===== src/rtl/boot_pkg.sv =====
// Shared types and constants for the IMEM boot loader.
// The header and the payload words are both 4-byte little-endian fields.
package boot_pkg;

  typedef enum logic [1:0] {
    HDR  = 2'd0,
    LOAD = 2'd1,
    DONE = 2'd2,
    ERR  = 2'd3
  } boot_state_t;

  localparam int unsigned HDR_BYTES  = 4;
  localparam int unsigned WORD_BYTES = 4;

endpackage


===== src/rtl/byte_packer.sv =====
// 8->32 little-endian word assembler with lane counter and clear.
// word_next exposes the word being completed by the current byte for same-edge decisions.
module byte_packer
  import boot_pkg::*;
(
  input  logic        clk,
  input  logic        rst,
  input  logic        clr,
  input  logic        byte_valid,
  input  logic [7:0]  byte_data,
  input  logic        emit,
  output logic        last_byte,
  output logic [31:0] word_next,
  output logic        word_valid,
  output logic [31:0] word
);

  localparam logic [1:0] LANE_LAST = 2'(WORD_BYTES - 1);

  logic [1:0]  lane;
  logic [23:0] acc;

  assign last_byte = byte_valid && (lane == LANE_LAST);
  assign word_next = {byte_data, acc};

  always_ff @(posedge clk) begin
    if (rst) begin
      lane       <= '0;
      acc        <= '0;
      word_valid <= 1'b0;
      word       <= '0;
    end else begin
      word_valid <= 1'b0;
      if (clr) begin
        lane <= '0;
      end else if (byte_valid) begin
        lane <= last_byte ? 2'd0 : lane + 2'd1;
        case (lane)
          2'd0:    acc[7:0]   <= byte_data;
          2'd1:    acc[15:8]  <= byte_data;
          2'd2:    acc[23:16] <= byte_data;
          default: ;
        endcase
        // Only payload words are published; the header is consumed via word_next.
        if (last_byte && emit) begin
          word_valid <= 1'b1;
          word       <= word_next;
        end
      end
    end
  end

endmodule


===== src/rtl/imem_boot_loader.sv =====
// Streams a length-prefixed program image into instruction memory and
// holds the core in reset until the final word has been committed.
//
//   state | meaning
//   ------+-----------------------------------------------------------
//   HDR   | collecting the 4-byte word count
//   LOAD  | packing payload bytes and writing one IMEM word per 4 bytes
//   DONE  | image written; core released one cycle after entry
//   ERR   | count larger than IMEM; core held in reset
module imem_boot_loader
  import boot_pkg::*;
#(
  parameter int IMEM_DEPTH = 256,
  parameter int ADDR_W     = $clog2(IMEM_DEPTH)
) (
  input  logic              clk,
  input  logic              rst,
  input  logic              s_valid,
  output logic              s_ready,
  input  logic [7:0]        s_data,
  output logic              imem_we,
  output logic [ADDR_W-1:0] imem_waddr,
  output logic [31:0]       imem_wdata,
  output logic              core_rst_n,
  output logic              busy,
  output logic              done,
  output logic              err,
  output logic [ADDR_W:0]   words_loaded
);

  boot_state_t state_q, state_d;

  logic            accept;
  logic            pk_clr;
  logic            pk_emit;
  logic            pk_last;
  logic [31:0]     pk_word_next;
  logic [ADDR_W:0] count_q;
  logic            hdr_zero;
  logic            hdr_over;
  logic            load_last;

  assign accept    = s_valid && s_ready;
  // Full 32-bit compare so huge counts cannot alias onto a legal size.
  assign hdr_zero  = (pk_word_next == 32'd0);
  assign hdr_over  = (pk_word_next > 32'(IMEM_DEPTH));
  assign load_last = ((words_loaded + (ADDR_W+1)'(1)) == count_q);

  byte_packer u_packer (
    .clk        (clk),
    .rst        (rst),
    .clr        (pk_clr),
    .byte_valid (accept),
    .byte_data  (s_data),
    .emit       (pk_emit),
    .last_byte  (pk_last),
    .word_next  (pk_word_next),
    .word_valid (imem_we),
    .word       (imem_wdata)
  );

  always_ff @(posedge clk) begin
    if (rst) state_q <= HDR;
    else     state_q <= state_d;
  end

  always_comb begin
    state_d = state_q;
    case (state_q)
      HDR: begin
        if (pk_last) begin
          if (hdr_zero)      state_d = DONE;
          else if (hdr_over) state_d = ERR;
          else               state_d = LOAD;
        end
      end
      LOAD: begin
        if (pk_last && load_last) state_d = DONE;
      end
      default: ;
    endcase
  end

  always_comb begin
    s_ready = (state_q == HDR) || (state_q == LOAD);
    pk_emit = (state_q == LOAD);
    pk_clr  = !s_ready;
  end

  always_ff @(posedge clk) begin
    if (rst) begin
      count_q      <= '0;
      imem_waddr   <= '0;
      words_loaded <= '0;
      core_rst_n   <= 1'b0;
      busy         <= 1'b1;
      done         <= 1'b0;
      err          <= 1'b0;
    end else begin
      if ((state_q == HDR) && pk_last) count_q <= pk_word_next[ADDR_W:0];
      // Address and count move on the same edge the packer raises imem_we.
      if ((state_q == LOAD) && pk_last) begin
        imem_waddr   <= words_loaded[ADDR_W-1:0];
        words_loaded <= words_loaded + (ADDR_W+1)'(1);
      end
      core_rst_n <= (state_q == DONE);
      busy       <= (state_d == HDR) || (state_d == LOAD);
      done       <= (state_d == DONE);
      err        <= (state_d == ERR);
    end
  end

endmodule


===== config.mk =====
export PLATFORM = ihp-sg13g2
export DESIGN_NAME = imem_boot_loader
export DESIGN_NICKNAME = d
export VERILOG_FILES = /design/src/rtl/boot_pkg.sv /design/src/rtl/byte_packer.sv /design/src/rtl/imem_boot_loader.sv
export SDC_FILE = /design/constraint.sdc
export NUM_CORES = 1
export LEC_CHECK = 0
export ABC_AREA = 1
export BUFFER_PORTS_ARGS = -buffer_cell sg13g2_buf_2
export CAP_MARGIN = 20
export CORE_ASPECT_RATIO = 0.8
export CORE_MARGIN = 22
export CORE_UTILIZATION = 30
export DETAILED_ROUTE_END_ITERATION = 8
export GPL_TIMING_DRIVEN = 0
export PLACE_DENSITY = 0.59
export SLEW_MARGIN = 15
export SYNTH_ARGS = -nofsm -noshare
export SYNTH_HDL_FRONTEND = slang
export SYNTH_SLANG_ARGS = --single-unit

===== constraint.sdc =====
create_clock -name clk -period 1.71 [get_ports clk]
set_input_delay 0.171 -clock clk [delete_from_list [all_inputs] [get_ports clk]]
set_output_delay 0.171 -clock clk [all_outputs]
set_load 0.02 [all_outputs]

==> results of run 1 <==
metrics by stage:
| stage | cell area (um^2) | setup TNS, ps | total power, mW |
|---|---|---|---|
| final | 9610 | 0 | 5.22 |
| after global routing | 9610 | -5.50 | 5.36 |
| after CTS | 9570 | 0 | 5.26 |
| after detailed placement | 8770 | -234 | 3.17 |
| after global placement | 8610 | -59.1 | 3.15 |
| after floorplan | 8020 | 0 | 3.10 |
power breakdown:
group	switching, mW	internal [mW]
sequential	0.0150	2.94
clock	0.669	1.41
combinational	0.135	0.0513
registers in the layout, indices dropped and copies added (netlist names):
register / count
u_packer.word_valid: 1
state_q: 2
u_packer.word: 32
imem_waddr: 8
done: 1
words_loaded: 9
err: 1
u_packer.lane: 2
core_rst_n: 1
count_q: 9
busy: 1
u_packer.acc: 24
logic make-up after synthesis:
| family | after synthesis | synth area share (%) |
|---|---|---|
| AOI/OAI and AO/OA | 167 | 20.6 |
| xor gates and xnor gates | 6 | 1.18 |
| buffers and inverters | 90 | 7.56 |
| DFF | 91 | 60.5 |
| other | 1 | 0.0985 |
| and+or+nand+nor | 87 | 10.0 |
per-layer routing:
layer   track usage [%]  up-vias
Metal5                0        -
Metal4                0        2
Metal2             13.0     1499
Metal1                -     1874
Metal3             9.96       40
cell usage after synthesis:
cell      number
dfrbpq_1      91
a21oi_1       83
o21ai_1       83
inv_1         63
nand2_1       40
buf_1         25
nand3_1       12
nor2_1        11
nand4_1        7
nor4_1         5
xnor2_1        5
nor3_1         4
nand2_2        3
nor2b_2        2
a22oi_1        1
buf_2          1
buf_8          1
nand2b_1       1
nor2b_1        1
nor3_2         1
tiehi          1
xor2_1         1
final cells by class:
type                    count  area (um^2)
tie cells                  91          660
clock buffers              17          749
inverters                  63          343
clock inverters             5         27.2
repair buffers             93          806
fillers                  1525        14200
multi-input cells         260         2340
flip-flops and latches     91         4460
plain buffers              27          220
final timing paths:
kind                                 start         endpoint  slack, ps  cells past startpoint
worst max-delay path            state_q[1]       state_q[1]        160                     16
worst min-delay path                   rst  words_loaded[0]         50                      2
worst max register to register  state_q[1]       state_q[1]        160                     16
worst min register to register  state_q[0]       core_rst_n        290                      1
what timing repair did:
item | CTS | global route
hold buffers | 0 | 0
setup endpoints to repair | 8 | 8
pin swaps | 2 | 1
gates resized for setup | 1 | 3
cloned | 0 | 0
setup buffers | 2 | 3
critical path: cells and delay by family (launching register included):
kind	cells	cell delay (ps)
buf+inv	3	290
simple gates	13	990
flops	1	170
==> out/results.tsv, run 1 <==
stage	metric	value	unit
synthesis	syn_inst	442	
cts	cts_tree	done	
timing	slew_violations	0	
floorplanning	dieArea	40400	um^2
detailed_routing	firstDrtPassIters	4	
cts	cts_root_buf	buf_8	
cts	cts_buffer_depth	2	
setup_path	crit_fanout	7	
floorplanning	start_util	31.0	%
timing	setup_slack	155	ps
final_layout	final_common_cell	tiehi	
timing	skew	6.72	ps
final_layout	diodes	0	
place	numPortBuffers	65	
final_layout	area_growth_syn_to_layout	30.5	%
setup_path	arrival	1740	ps
synthesis	synth_top_area_share	60.5	%
cts	clock_latency	300	ps
synthesis	synth_area_leader_cell	dfrbpq_1	
final_layout	final_cell_mix	tiehi, dfrbpq_1, o21ai_1, a21oi_1	
final_layout	drive_above_1_share	14.7	%
synthesis	synthTopCellsByArea	dfrbpq_1, a21oi_1, o21ai_1, inv_1, nand2_1	
detailed_routing	wl_metal3	7.97	mm
floorplanning	core.rowCount	36	
detailed_routing	metal4WireLength	107	um
detailed_routing	wl_per_cell	25.3	um
synthesis	syn-cell-area	7360	um^2
detailed_routing	ant_nets	0	
floorplanning	tapCellCount	0	
global_routing	overflow	0	
floorplanning	ios	66	
cts	cts_htree_levels	4	
pwr	p_leak	927	nW
status	status	complete, but fails checks	
place	dpl.hpwl	13.0	mm
setup_path	critPathLaunchType	flop	
place	place_ws	-74.5	ps
synthesis	synth_area_per_cell	16.7	um^2
synthesis	yosysSeqAreaShare	60.5	%
detailed_routing	viasPerCell	5.28	
min_path	min-delay-path-class	input port to flop	
cts	cts_buffers	17	
detailed_routing	num_vias	3415	
synthesis	synth_seq_cells	91	
place	gp_congestion	0.523	
place	placed_cells_incl_taps	620	
setup_path	critical-path-max-stage-delay	170	ps
timing	setup_violations	0	
cts	cts.sinks	91	
detailed_routing	remaining_drc_errors	0	
timing	tightest_slew	230	ps
floorplanning	core-area	23800	um^2
final_layout	fin_nets	655	
floorplanning	die_y	184	um
setup_path	cpMostUsedCell	nand2_1	
timing	hold_viol	0	
global_routing	grt_pass1_wl	25.1	mm
timing	whs	46.1	ps
global_routing	grt_antenna_before_repair	0	
global_routing	grt_pass1_vias	3681	
timing	drv_fanout	1	
setup_path	crit_chain	inv_1 -> nand2_2 -> nor3_1 -> buf_4 -> nand2_1 -> nor2_1 -> nand2_1 -> nor2_1 -> nand2_1 -> nor2_1 -> nand2_1 -> nor2b_2 -> nand2_2 -> nand2b_1 -> nand2_2 -> inv_1	
global_routing	grt_max_degree	17	
status	violations	max-fanout violations	
pwr	ir_worst_vdd	7.46	mV
final_layout	post-route-util	40.4	%
global_routing	track_usage	5.65	%
synthesis	ys_warn_count	1	
detailed_routing	wl_metal2	8.27	mm
job	maxCapViolCount	0	
final_layout	stdcell_count	647	
timing	fin_crit	1550	ps
setup_path	end_kind	flop	
detailed_routing	maxUsedRoutingLayer	Metal5	
detailed_routing	drt-total-wl	16.4	mm
detailed_routing	dr.first_iter.drc_count	102	
pwr	power.density	544	nW/um^2
setup_path	worstPathRequired	1890	ps
floorplanning	die_w	219	um
cts	path_clk_slew	30	ps
timing	slew_headroom	90.8	%
setup_path	worstSetupPathType	flop to flop	
setup_path	cpMaxStageDelayCell	dfrbpq_1	
timing	max_freq	643	MHz
synthesis	ys_types	22	
timing	finalCritPeriodShare	90.9	%
Note: power is estimated with default switching activity, not from simulation.
==> run 2: changes to the inputs <==
--- a/config.mk
+++ b/config.mk
@@ -7,7 +7,6 @@
 export LEC_CHECK = 0
 export ABC_AREA = 1
 export BUFFER_PORTS_ARGS = -buffer_cell sg13g2_buf_2
-export CAP_MARGIN = 20
 export CORE_ASPECT_RATIO = 0.8
 export CORE_MARGIN = 22
 export CORE_UTILIZATION = 30
==> constraint.sdc (replaced) <==
create_clock -name clk -period 1.71 [get_ports clk]
set_input_delay 0.0855 -clock clk [delete_from_list [all_inputs] [get_ports clk]]
set_output_delay 0.0855 -clock clk [all_outputs]
set_load 0.02 [all_outputs]
==> run 2 against run 1 <==
Effect of this change:
- the flow still finishes with violations (max-fanout violations)
- combinational power increased by 3%
- die area unchanged
- sequential share of layout area decreased by 0.31 points
- worst setup slack improved by 2.5 ps
- final cell count increased by 0.62%
- clock skew increased by 0.50 ps
- clock power about the same
- total power about the same
- global-route usage about the same
- largest cell class unchanged
- largest power group unchanged
==> out/results.tsv, run 2 (synthesis results as in run 1) <==
stage	metric	value	unit
floorplanning	tapCellCount	0	
floorplanning	start_util	31.0	%
detailed_routing	firstDrtPassIters	4	
pwr	power	5.23	mW
final_layout	multiInputGateArea	2340	um^2
global_routing	grt_antenna_before_repair	0	
detailed_routing	num_vias	3403	
final_layout	final_common_cell	tiehi	
setup_path	end_kind	flop	
timing	tightest_slew	243	ps
final_layout	largest_register	u_packer.word	
final_layout	ff_latch_area	4460	um^2
setup_path	cpMostUsedCell	nand2_1	
cts	cts_htree_levels	4	
timing	max_freq	644	MHz
final_layout	largestRegisters	u_packer.word x32, u_packer.acc x24	
final_layout	area_growth_syn_to_layout	31.3	%
timing	finalCritPeriodShare	90.8	%
setup_path	r2r_start	state_q[1]	
cts	path_clk_slew	30	ps
status	violations	max-fanout violations	
place	numPortBuffers	65	
cts	cts_tree	done	
timing	setup_violations	0	
place	place_ws	-74.5	ps
timing	skew	7.22	ps
timing	finalSetupTns	0	ps
global_routing	track_usage	5.66	%
final_layout	final_cell_mix	tiehi, dfrbpq_1, o21ai_1, a21oi_1	
final_layout	diodes	0	
timing	setup_slack	158	ps
setup_path	reg2reg_slack	160	ps
pwr	p_leak	925	nW
cts	cts_root_buf	buf_8	
setup_path	worstPathRequired	1890	ps
status	status	complete, but fails checks	
detailed_routing	drt-total-wl	16.4	mm
job	maxCapViolCount	0	
final_layout	drive_above_1_share	14.6	%
timing	drv_fanout	1	
floorplanning	core-area	23800	um^2
timing	slew_violations	0	
timing	fin_crit	1550	ps
final_layout	stdcell_count	651	
setup_path	regToRegEndpoint	state_q[1]	
cts	cts.sinks	91	
global_routing	grt_max_degree	17	
floorplanning	dieArea	40400	um^2
final_layout	fillers	1518	
detailed_routing	viasPerCell	5.23	
pwr	power.density	540	nW/um^2
timing	whs	6.54	ps
setup_path	reg2reg_depth	16	
floorplanning	die_y	184	um
setup_path	cp.depth	16	
floorplanning	ios	66	
min_path	hold_path_end	u_packer.word[27]	
global_routing	overflow	0	
floorplanning	die_w	219	um
place	placed_cells_incl_taps	620	
pwr	ir_worst_vdd	7.46	mV
detailed_routing	ant_nets	0	
detailed_routing	wl_per_cell	25.2	um
setup_path	crit_family	simple AND/OR/NAND/NOR gates	
detailed_routing	remaining_drc_errors	0	
final_layout	fin_nets	659	
min_path	holdPathStages	3	
setup_path	arrival	1740	ps
place	dpl.hpwl	13.0	mm
setup_path	crit_chain	inv_1 -> nand2_2 -> nor3_1 -> buf_4 -> nand2_1 -> nor2_1 -> nand2_1 -> nor2_1 -> nand2_1 -> nor2_1 -> nand2_1 -> nor2b_2 -> nand2_2 -> nand2b_1 -> nand2_2 -> inv_1	
setup_path	path_buf_inv	3	
cts	cts_buffers	17	
global_routing	grt_pass1_wl	25.1	mm
cts	cts_buffer_depth	2	
setup_path	critPathLaunchType	flop	
timing	slew_headroom	90.3	%
setup_path	critical-path-max-stage-delay	170	ps
global_routing	grt_pass1_vias	3700	
place	gp_congestion	0.523	
cts	clock_latency	300	ps
min_path	min-delay-path-class	input port to flop	
setup_path	crit_fanout	7	
timing	hold_viol	0	
setup_path	cpMaxStageDelayCell	dfrbpq_1	
floorplanning	core.rowCount	36	
final_layout	largest_reg_flops	32	
detailed_routing	dr.first_iter.drc_count	136	
setup_path	worstSetupPathType	flop to flop	
min_path	min_from	s_data[3]	
run 2: cell count changes in the layout (fill, tap and decap cells not counted), sizes merged:
cell         before  now
dlygate4sd3       0    4
run 2: routing by layer:
layer | vias up | GRT usage (%) | wire length, um
Metal5 | - | 0 | 0
Metal3 | 30 | 9.98 | 7980
Metal1 | 1881 | - | -
Metal2 | 1492 | 13.0 | 8330
Metal4 | 0 | 0 | 91
run 2: final cells by class:
type	instances	area share, %
Clock inverter	5	0.281
Sequential cell	91	46.1
Tie cell	91	6.83
Buffer	27	2.27
Multi-Input combinational cell	260	24.2
Clock buffer	17	7.75
Timing Repair Buffer	97	9.00
Inverter	63	3.55
run 2: through the flow:
stage          utilization, %  instance area (um^2)
2_1_floorplan               -                  8020
3_3_place_gp             36.2                  8610
3_5_place_dp             36.9                  8770
4_1_cts                  40.5                  9630
5_1_grt                  40.7                  9670
6_report                 40.7                  9670
run 2: what timing repair did:
item,4_1_cts,5_1_grt
hold buffers,4,0
setup endpoints to repair,8,8
hold endpoints to repair,8,0
setup buffers,2,3
gates resized for setup,1,3
pin swaps,2,1
run 2: tightest hold or removal path: stages:
cell	delay [ps]
buf_2	100
inv_1	40
a21oi_1	50
run 2: worst max path at each step:
stage	startpoint	to
4_1_cts	words_loaded[0]	err
6_report	state_q[1]	state_q[1]
3_5_place_dp	words_loaded[0]	state_q[1]
2_1_floorplan	words_loaded[0]	err
5_1_grt	state_q[1]	state_q[1]
3_3_place_gp	words_loaded[0]	err
run 2: report_power, final:
group / internal [mW] / switching, mW
Clock: 1.41 / 0.668
Combinational: 0.0562 / 0.136
Sequential: 2.94 / 0.0152
==> run 3: changes to the inputs <==
--- a/config.mk
+++ b/config.mk
@@ -12,7 +12,6 @@
 export CORE_UTILIZATION = 30
 export DETAILED_ROUTE_END_ITERATION = 8
 export GPL_TIMING_DRIVEN = 0
-export PLACE_DENSITY = 0.59
 export SLEW_MARGIN = 15
 export SYNTH_ARGS = -nofsm -noshare
 export SYNTH_HDL_FRONTEND = slang
==> constraint.sdc (replaced) <==
create_clock -name clk -period 1.71 [get_ports clk]
set_input_delay 0.0855 -clock clk [delete_from_list [all_inputs] [get_ports clk]]
set_output_delay 0.0855 -clock clk [all_outputs]
set_load 0.05 [all_outputs]
==> run 3 against run 2 <==
Effect of this change:
- largest power group unchanged
- the flow still finishes with violations (max-fanout violations)
- design area is 0.53% higher
- clock skew decreased by 3.0 ps
- flip-flop and latch count unchanged
- sequential share of layout area down 0.20 points
- non-clock buffer count is 6 higher
==> out/results.tsv, run 3 (synthesis results as in run 1) <==
stage	metric	value	unit
final_layout	largestRegisters	u_packer.word x32, u_packer.acc x24	
global_routing	grt_pass1_vias	3689	
global_routing	grt_max_degree	17	
final_layout	stdcell_count	657	
setup_path	cp-startpoint	words_loaded[1]	
detailed_routing	wl_per_cell	25.8	um
setup_path	end_kind	flop	
final_layout	diodes	0	
setup_path	crit_end	err	
global_routing	grt_antenna_before_repair	0	
detailed_routing	maxUsedRoutingLayer	Metal4	
detailed_routing	drt-total-wl	17.0	mm
cts	cts.sinks	91	
timing	whs	11.9	ps
timing	slew_headroom	89.8	%
timing	drv_fanout	1	
place	placed_cells_incl_taps	620	
global_routing	grt_pass1_wl	25.3	mm
timing	skew	4.27	ps
detailed_routing	metal4WireLength	242	um
floorplanning	ios	66	
final_layout	largest_reg_flops	32	
cts	cts_tree	done	
pwr	power	5.23	mW
setup_path	critPathLaunchType	flop	
timing	finalCritPeriodShare	94.1	%
place	gp_congestion	0.513	
place	place_ws	-41.6	ps
floorplanning	core-area	23800	um^2
detailed_routing	remaining_drc_errors	0	
pwr	p_leak	926	nW
floorplanning	die_w	219	um
setup_path	crit_fanout	6	
timing	slew_violations	0	
final_layout	largest_register	u_packer.word	
global_routing	overflow	0	
timing	hold_viol	0	
min_path	min-delay-path-class	input port to flop	
global_routing	track_usage	5.71	%
detailed_routing	dr.first_iter.drc_count	129	
floorplanning	core.rowCount	36	
timing	setup_slack	101	ps
cts	cts_htree_levels	4	
cts	cts_buffer_depth	2	
status	status	complete, but fails checks	
pwr	power.density	538	nW/um^2
cts	cts_root_buf	buf_8	
detailed_routing	firstDrtPassIters	4	
detailed_routing	num_vias	3492	
final_layout	fin_nets	665	
floorplanning	tapCellCount	0	
status	violations	max-fanout violations	
setup_path	reg2reg_slack	100	ps
final_layout	drive_above_1_share	14.8	%
setup_path	r2r_start	words_loaded[1]	
setup_path	arrival	1780	ps
final_layout	final_common_cell	tiehi	
setup_path	worstSetupPathType	flop to flop	
detailed_routing	wl_metal3	7.93	mm
detailed_routing	ant_nets	0	
pwr	ir_worst_vdd	9.42	mV
detailed_routing	viasPerCell	5.32	
setup_path	reg2reg_depth	10	
cts	cts_buffers	17	
floorplanning	start_util	31.0	%
place	dpl.hpwl	13.4	mm
detailed_routing	wl_metal2	8.78	mm
timing	tightest_slew	255	ps
setup_path	regToRegEndpoint	err	
timing	max_freq	622	MHz
final_layout	final_cell_mix	tiehi, dfrbpq_1, o21ai_1, a21oi_1, buf_2	
timing	fin_crit	1610	ps
cts	path_clk_slew	30	ps
timing	setup_violations	0	
final_layout	area_growth_syn_to_layout	32.0	%
floorplanning	die_y	184	um
job	maxCapViolCount	0	
setup_path	worstPathRequired	1880	ps
place	numPortBuffers	65	
cts	clock_latency	300	ps
floorplanning	dieArea	40400	um^2
run 3: cell count changes in the layout (fill, tap and decap cells not counted):
| cell | delta |
|---|---|
| buf_1 | +5 |
| dfrbpq_1 | -2 |
| dfrbpq_2 | +2 |
| buf_2 | +1 |
| buf_4 | -1 |
| dlygate4sd3_1 | +1 |
run 3: layer usage:
layer,track usage (%),vias up
Metal5,0,-
Metal1,-,1887
Metal2,13.5,1539
Metal4,0,0
Metal3,9.73,66
run 3: stage by stage:
stage                     cell area [um^2]  TNS (ps)  util, %
final                                 9720         0     40.9
after global routing                  9720     -14.7     40.9
after CTS                             9650         0     40.6
after detailed placement              8770      -116     36.9
after global placement                8610     -38.8     36.2
after floorplan                       8020         0        -
run 3: power breakdown:
group | internal (mW) | total, mW | switching [mW]
Sequential | 2.94 | 2.96 | 0.0152
Clock | 1.41 | 2.07 | 0.664
Combinational | 0.0575 | 0.198 | 0.141
Total | 4.41 | 5.23 | 0.819
run 3: area by class of cell:
class / instances / area, um^2
Buffer: 27 / 214
Clock buffer: 17 / 749
Clock inverter: 5 / 27.2
Fill cell: 1478 / 14100
Inverter: 63 / 343
Multi-Input combinational cell: 260 / 2340
Sequential cell: 91 / 4460
Tie cell: 91 / 660
Timing Repair Buffer: 103 / 924
run 3: worst max-delay path, stage by stage, from the launching register on:
cell	delay (ps)
dfrbpq_2	210
nand3_1	240
nor3_2	170
buf_2	120
nand4_1	110
buf_4	120
xnor2_1	120
xnor2_1	150
nand2_2	60
nand3_1	110
nor2b_2	80
run 3: how the worst min path moves through the flow:
| stage | startpoint | to | slack (ps) | cells past startpoint |
|---|---|---|---|---|
| final | s_data[7] | u_packer.word[31] | 10 | 3 |
| after CTS | s_data[7] | u_packer.word[31] | 4 | 3 |
| after global placement | rst | words_loaded[0] | 250 | 2 |
| after floorplan | rst | words_loaded[0] | 140 | 1 |
| after global routing | s_data[7] | u_packer.word[31] | 10 | 3 |
| after detailed placement | rst | words_loaded[0] | 250 | 2 |
run 3: timing repair:
item	4_1_cts	5_1_grt
setup endpoints to repair	5	13
setup buffers	1	9
hold buffers	5	0
pin swaps	2	3
endpoints found under the hold margin	9	0
resized for setup	0	5
